File: src/rtl/receptor_uart.sv
// receptor_uart: UART receiver, 8N1 by default; define RECEPTOR_PARIDAD_EN for start+8+even parity+stop
module receptor_uart #(
  parameter int CLK_HZ = 100_000_000,
  parameter int BAUD = 115200
) (
  input  logic       clk,
  input  logic       rst,
  input  logic       rx,
  output logic [7:0] dato,
  output logic       dato_listo,
  output logic       error_trama,
  output logic       error_paridad,
  output logic       ocupado
);
  localparam int CICLOS_BIT = CLK_HZ / BAUD;
  localparam int CW = $clog2(CICLOS_BIT);
  localparam logic [CW-1:0] FIN_BIT = CW'(CICLOS_BIT - 1);
  localparam logic [CW-1:0] MITAD = CW'(CICLOS_BIT / 2 - 1);
`ifdef RECEPTOR_PARIDAD_EN
  typedef enum logic [2:0] {REPOSO, INICIO, DATOS, PARIDAD, PARADA, ESPERA} estado_t;
`else
  typedef enum logic [2:0] {REPOSO, INICIO, DATOS, PARADA, ESPERA} estado_t;
`endif
  estado_t estado, estado_d;
  logic rx_m, rx_s;
  logic [CW-1:0] cnt, cnt_d;
  logic [2:0] n_bit, n_bit_d;
  logic [7:0] sr, sr_d, dato_d;
  logic listo_d, trama_d;
`ifdef RECEPTOR_PARIDAD_EN
  logic par_err, par_err_d, paridad_d;
`endif
  assign ocupado = estado != REPOSO;
  // two-stage synchronizer; idles high so reset does not fake a start bit
  always_ff @(posedge clk) {rx_s, rx_m} <= rst ? 2'b11 : {rx_m, rx};
  // state, counters, shift register and registered output pulses
  always_ff @(posedge clk) begin
    if (rst) begin
      estado <= REPOSO;
      cnt <= '0;
      n_bit <= '0;
      sr <= '0;
      dato <= '0;
      dato_listo <= 1'b0;
      error_trama <= 1'b0;
    end else begin
      estado <= estado_d;
      cnt <= cnt_d;
      n_bit <= n_bit_d;
      sr <= sr_d;
      dato <= dato_d;
      dato_listo <= listo_d;
      error_trama <= trama_d;
    end
  end
`ifdef RECEPTOR_PARIDAD_EN
  // parity verdict is held from the parity bit until the stop bit resolves the frame
  always_ff @(posedge clk) begin
    if (rst) begin
      par_err <= 1'b0;
      error_paridad <= 1'b0;
    end else begin
      par_err <= par_err_d;
      error_paridad <= paridad_d;
    end
  end
`else
  assign error_paridad = 1'b0;
`endif
  // next-state: mid-bit sampling driven by a per-bit cycle counter
  always_comb begin
    estado_d = estado;
    cnt_d = cnt + 1'b1;
    n_bit_d = n_bit;
    sr_d = sr;
    dato_d = dato;
    listo_d = 1'b0;
    trama_d = 1'b0;
`ifdef RECEPTOR_PARIDAD_EN
    par_err_d = par_err;
    paridad_d = 1'b0;
`endif
    case (estado)
      REPOSO: begin
        cnt_d = '0;
        if (!rx_s) estado_d = INICIO;
      end
      INICIO: if (cnt == MITAD) begin
        cnt_d = '0;
        n_bit_d = '0;
        estado_d = rx_s ? REPOSO : DATOS;
      end
      DATOS: if (cnt == FIN_BIT) begin
        cnt_d = '0;
        sr_d = {rx_s, sr[7:1]};
        n_bit_d = n_bit + 1'b1;
`ifdef RECEPTOR_PARIDAD_EN
        if (n_bit == 3'd7) estado_d = PARIDAD;
`else
        if (n_bit == 3'd7) estado_d = PARADA;
`endif
      end
`ifdef RECEPTOR_PARIDAD_EN
      PARIDAD: if (cnt == FIN_BIT) begin
        cnt_d = '0;
        par_err_d = rx_s ^ (^sr);
        estado_d = PARADA;
      end
`endif
      PARADA: if (cnt == FIN_BIT) begin
        cnt_d = '0;
        estado_d = rx_s ? REPOSO : ESPERA;
        trama_d = !rx_s;
`ifdef RECEPTOR_PARIDAD_EN
        paridad_d = rx_s && par_err;
        listo_d = rx_s && !par_err;
`else
        listo_d = rx_s;
`endif
        dato_d = listo_d ? sr : dato;
      end
      ESPERA: if (rx_s) estado_d = REPOSO;
      default: estado_d = REPOSO;
    endcase
  end
endmodule
File: config.mk
export PLATFORM = asap7
export DESIGN_NAME = receptor_uart
export DESIGN_NICKNAME = d
export VERILOG_FILES = /design/src/rtl/receptor_uart.sv
export SDC_FILE = /design/constraint.sdc
export NUM_CORES = 1
export LEC_CHECK = 0
export ABC_AREA = 1
export BUFFER_PORTS_ARGS = -buffer_cell BUFx2_ASAP7_75t_R
export CAP_MARGIN = 20
export CORE_UTILIZATION = 42
export CORNER = TC
export CTS_BUF_LIST = BUFx4_ASAP7_75t_R
export CTS_CLUSTER_SIZE = 24
export DETAILED_ROUTE_END_ITERATION = 6
export SLEW_MARGIN = 20
export SYNTH_ARGS = -nofsm -noshare
export SYNTH_HDL_FRONTEND = slang
export SYNTH_SLANG_ARGS = --single-unit
export TNS_END_PERCENT = 10
File: constraint.sdc
# times in ps, capacitances in fF
create_clock -name clk -period 380 [get_ports clk]
set_input_delay 57 -clock clk [delete_from_list [all_inputs] [get_ports clk]]
set_output_delay 57 -clock clk [all_outputs]
set_load 2 [all_outputs]
==> run summary, run 1 <==
IO buf count = 13
largest net degree at the start of global routing = 23
CTS tree = done
WHS = 19.61 ps
# setup viols final = 0
Tightest Pin Transition = 113.0 ps
Residual DRC = 0
number of max-cap violations = 0
WL M2 = 173 um
fin nets = 238
worst skew pair latency = 57 ps
Worst Hold Depth = 2
DP HPWL = 284.9 um
crit path DAT = 305 ps
Starting Density = 43.77%
CTS Hold Bufs = 0
GPL Wtd Cong = 0.5278
maximum clock path buffer count = 2
die extent in x = 10.13 um
Setup crit end kind = flop
Area growth, synth to finish = 10.30%
Overflow after GRT = 0
total power = 0.2176 mW
M4 wire length = 21 um
I/O pin count = 15
post-CTS sizing = 0
Post-Syn Area = 27.76 um^2
via count = 1601
commonest cells after routing, fill and taps aside = INVx1, DFFHQNx1, AOI21x1
CORE AREA = 63.42 um^2
wire length per cell = 1.310 um
DR vias/cell = 5.446
R2R cell count = 6
Util after Layout = 48.28%
highest clock rate = 3812 MHz
setup bufs post-CTS = 0
share of post-route cells with drive strength above 1 = 27.54%
H-tree depth = 2
Yosys warning total = 1
Die H = 10.13 um
sequential share of the synthesized area = 37.82%
Slew headroom = 64.70%
vias in the first global route = 1615
first-pass detailed-route iteration total = 2
fin crit period = 262.3 ps
Root Buffer = BUFx4
placed instance area = 29.87 um^2
first-pass GRT wire length = 680 um
commonest non-fill, non-tap cell in the layout = INVx1
Tcrit/Tclk final = 69.04%
CP Max Fanout = 10
Req. time, crit path = 423 ps
M3 wire len = 179 um
WS Path Type = reg2reg
Peak supply drop = 1.487 mV
Hold WC Path Type = in2reg
post-route cell area = 30.62 um^2
Cells after Synth = 220
post-synth cell types = 22
total track usage = 5.231%
Power Dens Cells = 7108 nW/um^2
Synth Register Bits = 36
CTS Buf Count = 5
Row Count = 29
CTS clk-pin slew, worst paths = 25 ps
Clock Sinks = 36
Layout Skew = 3.547 ps
Antenna diodes = 0
P_leak = 27.20 nW
Final Hold Viols = 0
die area = 102.6 um^2
synthesized area per cell = 0.1262 um^2
status = finished, final reports clean
Iter 0 DRT Violations = 21
Slew Limit Fails = 0
CP startpoint kind = flop
Setup TNS Final = 0 ps
post-route ant nets = 0
RSZ-0062 raised after global routing = false
syn_nets = 223
Detailed Route WL = 385 um
-- critical path, cell delays in order (launching register included) --
cell and delay [ps]:
DFFHQNx1 67, INVx1 27, AND3x1 45, INVx1 17, AOI21x1 25, OAI21x1 46
NOR2x1 20
-- area by class of cell --
| class | instances | area, um^2 |
|---|---|---|
| clock buffer | 5 | 0.5103 |
| clock inverter | 3 | 0.2333 |
| fill | 361 | 32.81 |
| inverter | 44 | 1.925 |
| multi-input combinational | 133 | 14.68 |
| sequential | 36 | 10.50 |
| tap | 58 | 1.691 |
| tie | 1 | 0.04374 |
| timing repair buffer | 14 | 1.035 |
-- per-layer routing --
layer	up-vias	track usage [%]	share of wire, %
M7	-	0	0
M6	0	0	0
M5	0	1.691	2.9
M4	13	2.190	5.5
M3	35	9.770	46
M2	846	11.94	45
M1	707	-	-
-- power breakdown --
part	internal, mW	total (mW)	switching (mW)
registers	0.114	0.116	0.00208
logic	0.00915	0.0325	0.0233
clock network	0.0271	0.0692	0.0422
-- state kept, by name, summed over array words and instances, names as in the netlist --
register and count:
error_trama 1, rx_s 1, sr 8, rx_m 1, dato 8, estado 3
n_bit 3, cnt 10, dato_listo 1
-- worst paths after layout --
check | slack (ps) | start | to
worst max register to register | 118 | estado[0] | cnt[5]
worst min-delay path | 20 | rx | rx_m
worst max-delay path | 118 | estado[0] | cnt[5]
worst min register to register | 45 | rx_m | rx_s
-- kinds of logic (layout without fill, tap and decap cells) --
kind of cell	Yosys count	in the layout	share of synthesized area (%)
AOI/OAI and AO/OA	56	56	22.32
other	1	1	0.1576
buffers and inverters	50	66	9.139
and+or+nand+nor	69	69	25.95
xor gates and xnor gates	8	8	4.622
DFF	36	36	37.82
-- metrics by stage --
| step | cells | setup WS, ps |
|---|---|---|
| 6_report | 294 | 117.7 |
| 5_1_grt | 294 | 105.9 |
| 4_1_cts | 294 | 116.6 |
| 3_5_place_dp | 286 | 119.3 |
| 3_3_place_gp | 286 | 118.7 |
| 2_1_floorplan | 220 | 127.8 |
-- cells in the mapped netlist --
master,number,area share (%)
NAND2x1,20,6.3
BUFx6f,2,1.1
BUFx2,2,0.53
INVx1,44,6.9
NAND2x2,4,2.1
NOR3x1,1,0.58
AND2x2,5,1.6
AO21x1,3,0.95
OR3x1,1,0.32
AOI21x1,25,11
OR2x2,3,0.95
NOR2x2,6,3.2
NAND3x1,7,4.0
OAI21x1,11,4.6
BUFx3,2,0.63
TIELOx1,1,0.16
NOR2x1,17,5.4
OA21x2,17,6.3
XOR2x2,5,2.9
DFFHQNx1,36,38
AND3x1,5,1.6
XNOR2x2,3,1.7
Power figures use the tool's default switching activity.
==> run 2, diff against run 1 <==
clock period = 225 ps   (was 380 ps; I/O delays follow)
==> run 2 against run 1 <==
The run now ends with negative setup slack unresolved. Sequential cell count did not move. Clock skew increased by 0.12 ps. Clock power grew 65%. Wire length is 11% higher. Die area did not move. Maximum frequency grew 9.7%. Count of clock-buffer cells in the layout stayed put. Critical path depth increased by 1. Worst hold slack got worse by 5.6 ps. Via count grew 10%. Critical path type unchanged.
==> run summary, run 2 (synthesized netlist as in run 1, its figures left out) <==
Detailed Route WL = 427 um (+11%)
wire length per cell = 1.245 um (-4.9%)
Largest regs = cnt x10, dato x8, sr x8
placed instance area = 33.52 um^2 (+12%)
DR vias/cell = 5.152 (-5.4%)
Buf/Inv on CP = 2 (unchanged)
Iter 0 DRT Violations = 9 (-57%)
die area = 102.6 um^2 (unchanged)
setup ws final = -14.05 ps (-131.7 ps)
CTS tree = done
Largest Register = cnt
number of max-cap violations = 0 (unchanged)
Slew headroom = 78.32% (+14 points)
commonest non-fill, non-tap cell in the layout = INVx1
Residual DRC = 0 (unchanged)
critical-path cell list = BUFx3 > NAND2x2 > NOR2x2 > INVx1 > NOR2x1 > AOI21x1 > OA21x2
GPL Wtd Cong = 0.5118 (-3.0%)
Setup crit end kind = flop
IO buf count = 13 (unchanged)
Row Count = 29 (unchanged)
CP Max Fanout = 8 (-2)
dpl cells = 325 (+14%)
Hold WC Path Type = in2reg
highest clock rate = 4183 MHz (+9.7%)
H-tree depth = 2 (unchanged)
Antenna diodes = 0 (unchanged)
worst skew pair latency = 56 ps (about the same)
P_leak = 37.34 nW (+37%)
Starting Density = 43.77% (unchanged)
Slew Limit Fails = 0 (unchanged)
Die H = 10.13 um (unchanged)
Power Dens Cells = 10930 nW/um^2 (+54%)
CTS Buf Count = 5 (unchanged)
first-pass detailed-route iteration total = 2 (unchanged)
vias in the first global route = 1797 (+11%)
post-route cell area = 35.36 um^2 (+15%)
Peak supply drop = 4.281 mV (+190%)
CORE AREA = 63.42 um^2 (unchanged)
# setup viols final = 33 (+33)
Setup WS pre-CTS = -19.60 ps (-138.9 ps)
violated checks = negative setup slack
status = complete, but fails checks
post-route ant nets = 0 (unchanged)
via count = 1767 (+10%)
WS Path Type = reg2reg
RSZ-0062 raised after global routing = true
final std cells w/o fill = 343 (+17%)
die extent in x = 10.13 um (unchanged)
maximum clock path buffer count = 2 (unchanged)
Tightest Pin Transition = 69.37 ps (-43.59 ps)
fin nets = 287 (+21%)
largest net degree at the start of global routing = 17 (-26%)
Area growth, synth to finish = 27.36%
total track usage = 5.659% (+0.43 points)
crit path DAT = 285 ps (-20 ps)
share of post-route cells with drive strength above 1 = 41.05% (+14 points)
Clock Sinks = 36 (unchanged)
DP HPWL = 323.2 um (+13%)
crit-path max cell delay = 57 ps (-10 ps)
Req. time, crit path = 271 ps (-151 ps)
Overflow after GRT = 0 (unchanged)
commonest cells after routing, fill and taps aside = INVx1, BUFx3, DFFHQNx1
Final Hold Viols = 0 (unchanged)
fin crit period = 239.1 ps (-23.28 ps)
I/O pin count = 15 (unchanged)
Largest register FFs = 10 (unchanged)
crit-path leading delay family = simple AND/OR/NAND/NOR gates
Root Buffer = BUFx4
first-pass GRT wire length = 735 um (+8.1%)
Slowest cell on crit path = DFFHQNx1
CP startpoint kind = flop
CTS clk-pin slew, worst paths = 25 ps (about the same)
Layout Skew = 3.666 ps (+0.1192 ps)
Tcrit/Tclk final = 106.2% (+37 points)
r2r setup slk = -14 ps (-132 ps)
## run 2: cell count changes in the layout (fill, tap and decap cells not counted), moves of 2 or more
cell	before	now
INVx4	2	0
BUFx6f	0	5
BUFx2	13	15
BUFx3	1	42
INVx2	1	3
## run 2: layout make-up
type | count | area [um^2]
Clock inverter | 3 | 0.2187
Tie cell | 1 | 0.04374
Clock buffer | 5 | 0.5103
Timing Repair Buffer | 62 | 5.497
Inverter | 44 | 1.939
Tap cell | 58 | 1.691
Fill cell | 360 | 28.07
Multi-Input combinational cell | 134 | 14.96
Sequential cell | 36 | 10.50
## run 2: worst paths after layout
path,depth (start not counted),start,endpoint
setup reg to reg,7,estado[2],sr[4]
hold reg to reg,1,rx_m,rx_s
setup / recovery,7,estado[2],sr[4]
hold / removal,3,rx,rx_m
## run 2: power by group
group / total, mW / switching, mW / internal [mW]
clock: 0.114 / 0.0688 / 0.0454
sequential: 0.195 / 0.00296 / 0.192
combinational: 0.0769 / 0.0446 / 0.0322
## run 2: metrics by stage
step           utilization (%)  setup TNS [ps]  hold WS, ps  power, mW
2_1_floorplan                -          -358.2        43.87     0.2547
6_report                 55.75          -204.7        13.97     0.3863
3_5_place_dp             52.85          -347.5        46.56     0.2749
3_3_place_gp             52.85          -342.9        46.65     0.2750
4_1_cts                  55.08          -209.7       0.1219     0.3878
5_1_grt                  55.75          -493.8        11.68     0.3986
## run 2: what timing repair did
action | CTS | global route
endpoints found under the setup margin | 33 | 33
endpoints found under the hold margin | 1 | 1
setup buffers | 4 | 3
hold buffers | 1 | 1
pin swaps | 5 | 4
cloned | 0 | 1
gates resized for setup | 6 | 0
## run 2: worst register-to-register path: stages (launching register included)
cell,delay (ps)
DFFHQNx1,57
BUFx3,26
NAND2x2,17
NOR2x2,15
INVx1,27
NOR2x1,43
AOI21x1,21
OA21x2,24
## run 2: layer usage
| layer | track usage [%] | vias to the layer above | routed length, um |
|---|---|---|---|
| M7 | 0 | - | 0 |
| M3 | 11.08 | 45 | 200 |
| M2 | 12.52 | 903 | 194 |
| M1 | - | 806 | - |
| M5 | 1.902 | 0 | 12 |
| M6 | 0 | 0 | 0 |
| M4 | 2.068 | 13 | 20 |
==> run 3, diff against run 2 <==
CAP_MARGIN = 10   (was 20)
SETUP_SLACK_MARGIN = 15.0   (was default)
==> run 3 against run 2 <==
Maximum frequency up 0.94%. Global-route usage stayed put. Via count shrank 0.23%. Clock power barely moved. Sequential cell count stayed put. Count of clock-buffer cells in the layout unchanged. Setup slack better by 2.2 ps. Clock skew about the same. The flow still finishes with violations (negative setup slack). Critical path depth grew 3. Wire length down 3.0%.
==> run summary, run 3 (synthesized netlist as in run 1, its figures left out) <==
Row Count = 29 (unchanged)
CP Max Fanout = 3 (-5)
Layout Skew = 3.670 ps (+0.003930 ps)
Tcrit/Tclk final = 105.3% (-0.99 points)
P_leak = 37.24 nW (-0.27%)
internal cell power = 0.2686 mW (-0.44%)
Clock Sinks = 36 (unchanged)
status = complete, but fails checks
largest net degree at the start of global routing = 17 (unchanged)
H-tree depth = 2 (unchanged)
die extent in x = 10.13 um (unchanged)
Overflow after GRT = 0 (unchanged)
Peak supply drop = 4.278 mV (about the same)
Largest Register = cnt
Die H = 10.13 um (unchanged)
Area growth, synth to finish = 26.84%
IO buf count = 13 (unchanged)
crit-path max cell delay = 58 ps (about the same)
CTS tree = done
fin crit period = 236.8 ps (-2.235 ps)
# setup viols final = 28 (-15%)
WHS = 14.07 ps (+0.09630 ps)
Setup crit end kind = flop
DR vias/cell = 5.170 (+0.36%)
via count = 1763 (-0.23%)
Buf/Inv on CP = 3 (+1)
maximum clock path buffer count = 2 (unchanged)
Antenna diodes = 0 (unchanged)
Clock power frac = 29.7% (about the same)
WS Path Type = reg2reg
setup ws final = -11.82 ps (+2.235 ps)
DP HPWL = 323.2 um (unchanged)
fin nets = 285 (-0.70%)
first-pass detailed-route iteration total = 2 (unchanged)
Seq pwr share = 50.8% (+0.3 points)
I/O pin count = 15 (unchanged)
crit-path leading delay family = simple AND/OR/NAND/NOR gates
Residual DRC = 0 (unchanged)
Slew Limit Fails = 0 (unchanged)
Largest register FFs = 10 (unchanged)
crit path DAT = 282 ps (-4 ps)
total power = 0.3848 mW (-0.37%)
switching power share of the total = 30.19% (+0.048 points)
M4 wire length = 18 um (-10%)
Largest regs = cnt x10, dato x8, sr x8
Root Buffer = BUFx4
Slew headroom = 77.74% (-0.58 points)
violated checks = negative setup slack
CTS clk-pin slew, worst paths = 25 ps (about the same)
share of post-route cells with drive strength above 1 = 41.70% (+0.64 points)
CTS Buf Count = 5 (unchanged)
M3 wire len = 194 um (-3.0%)
Hold WC Path Type = in2reg
commonest cells after routing, fill and taps aside = INVx1, BUFx3, DFFHQNx1
CP startpoint kind = flop
RSZ-0062 raised after global routing = true
total track usage = 5.659% (unchanged)
P_sw = 0.1162 mW (-0.21%)
critical-path cell list = BUFx3 > NAND2x2 > NOR2x2 > BUFx6f > OAI21x1 > NAND2x1 > INVx1 > NAND2x1 > OAI21x1 > AOI21x1
Slowest cell on crit path = DFFHQNx1
die area = 102.6 um^2 (unchanged)
worst skew pair latency = 56 ps (about the same)
CORE AREA = 63.42 um^2 (unchanged)
Storage cell area = 10.50 um^2 (unchanged)
number of max-cap violations = 0 (unchanged)
Final Hold Viols = 0 (unchanged)
first-pass GRT wire length = 735 um (unchanged)
Starting Density = 43.77% (unchanged)
Power Dens Cells = 10930 nW/um^2 (about the same)
post-route ant nets = 0 (unchanged)
Req. time, crit path = 270 ps (about the same)
GPL Wtd Cong = 0.5118 (unchanged)
Tightest Pin Transition = 71.23 ps (+1.854 ps)
vias in the first global route = 1797 (unchanged)
combinational share of power = 19.5% (-0.4 points)
fillcell total = 355 (-1.4%)
multi-input combinational cell area = 14.87 um^2 (-0.58%)
Setup TNS Final = -148.6 ps (+56.14 ps)
Iter 0 DRT Violations = 14 (+5)
WL M2 = 188 um (-3.1%)
wire length per cell = 1.214 um (-2.5%)
Detailed Route WL = 414 um (-3.0%)
highest clock rate = 4223 MHz (+0.94%)
-- run 3: cell types whose count changed in the layout (fill, tap and decap cells not counted) --
cell / delta
NOR2x1: -1
INVx2: +2
BUFx3: -1
INVx1: -2
-- run 3: power by group through the flow --
stage / combinational, mW / clock [mW] / sequential (mW)
floorplan: 0.0511 / 0 / 0.204
CTS: 0.0751 / 0.117 / 0.195
global placement: 0.0717 / 0 / 0.203
finish: 0.0752 / 0.114 / 0.195
global route: 0.0791 / 0.123 / 0.196
detailed placement: 0.0715 / 0 / 0.203
-- run 3: area by class of cell --
cell class | count | share of cell area (%)
Timing Repair Buffer | 61 | 15.36
Multi-Input combinational cell | 133 | 42.24
Clock inverter | 3 | 0.6211
Clock buffer | 5 | 1.449
Tie cell | 1 | 0.1242
Inverter | 44 | 5.590
Tap cell | 58 | 4.803
Sequential cell | 36 | 29.81
-- run 3: metrics by stage --
step	worst slack, ps	cells	util, %	instance area (um^2)
final	-11.82	341	55.52	35.21
after global routing	-21.08	341	55.52	35.21
after CTS	-15.28	338	55.08	34.93
after detailed placement	-19.60	325	52.85	33.52
after global placement	-20.08	325	52.85	33.52
after floorplan	-27.20	220	-	27.82
-- run 3: timing repair --
action	in CTS	in global routing
resized for setup	6	2
endpoints found under the setup margin	33	33
pin swaps	6	5
hold buffers	1	1
endpoints found under the hold margin	1	1
setup buffers	4	2
-- run 3: per-layer routing --
metal,track usage [%],vias to the layer above,part of all wire (%)
M1,-,801,-
M2,12.52,911,45
M3,11.08,39,47
M4,2.068,12,4.3
M5,1.902,0,2.9
M6,0,0,0
M7,0,-,0
-- run 3: final timing paths --
check             cells after the start   endpoint  slack (ps)       from
hold reg to reg                       1       rx_s          47       rx_m
setup / recovery                     10  estado[1]         -12  estado[2]
hold / removal                        3       rx_m          14         rx
setup reg to reg                     10  estado[1]         -12  estado[2]
-- run 3: worst reg2reg max path, stage by stage (launching register included) --
cell and delay (ps):
DFFHQNx1 58, BUFx3 25, NAND2x2 12, NOR2x2 15, BUFx6f 20, OAI21x1 13, NAND2x1 20, INVx1 13
NAND2x1 23, OAI21x1 16, AOI21x1 12
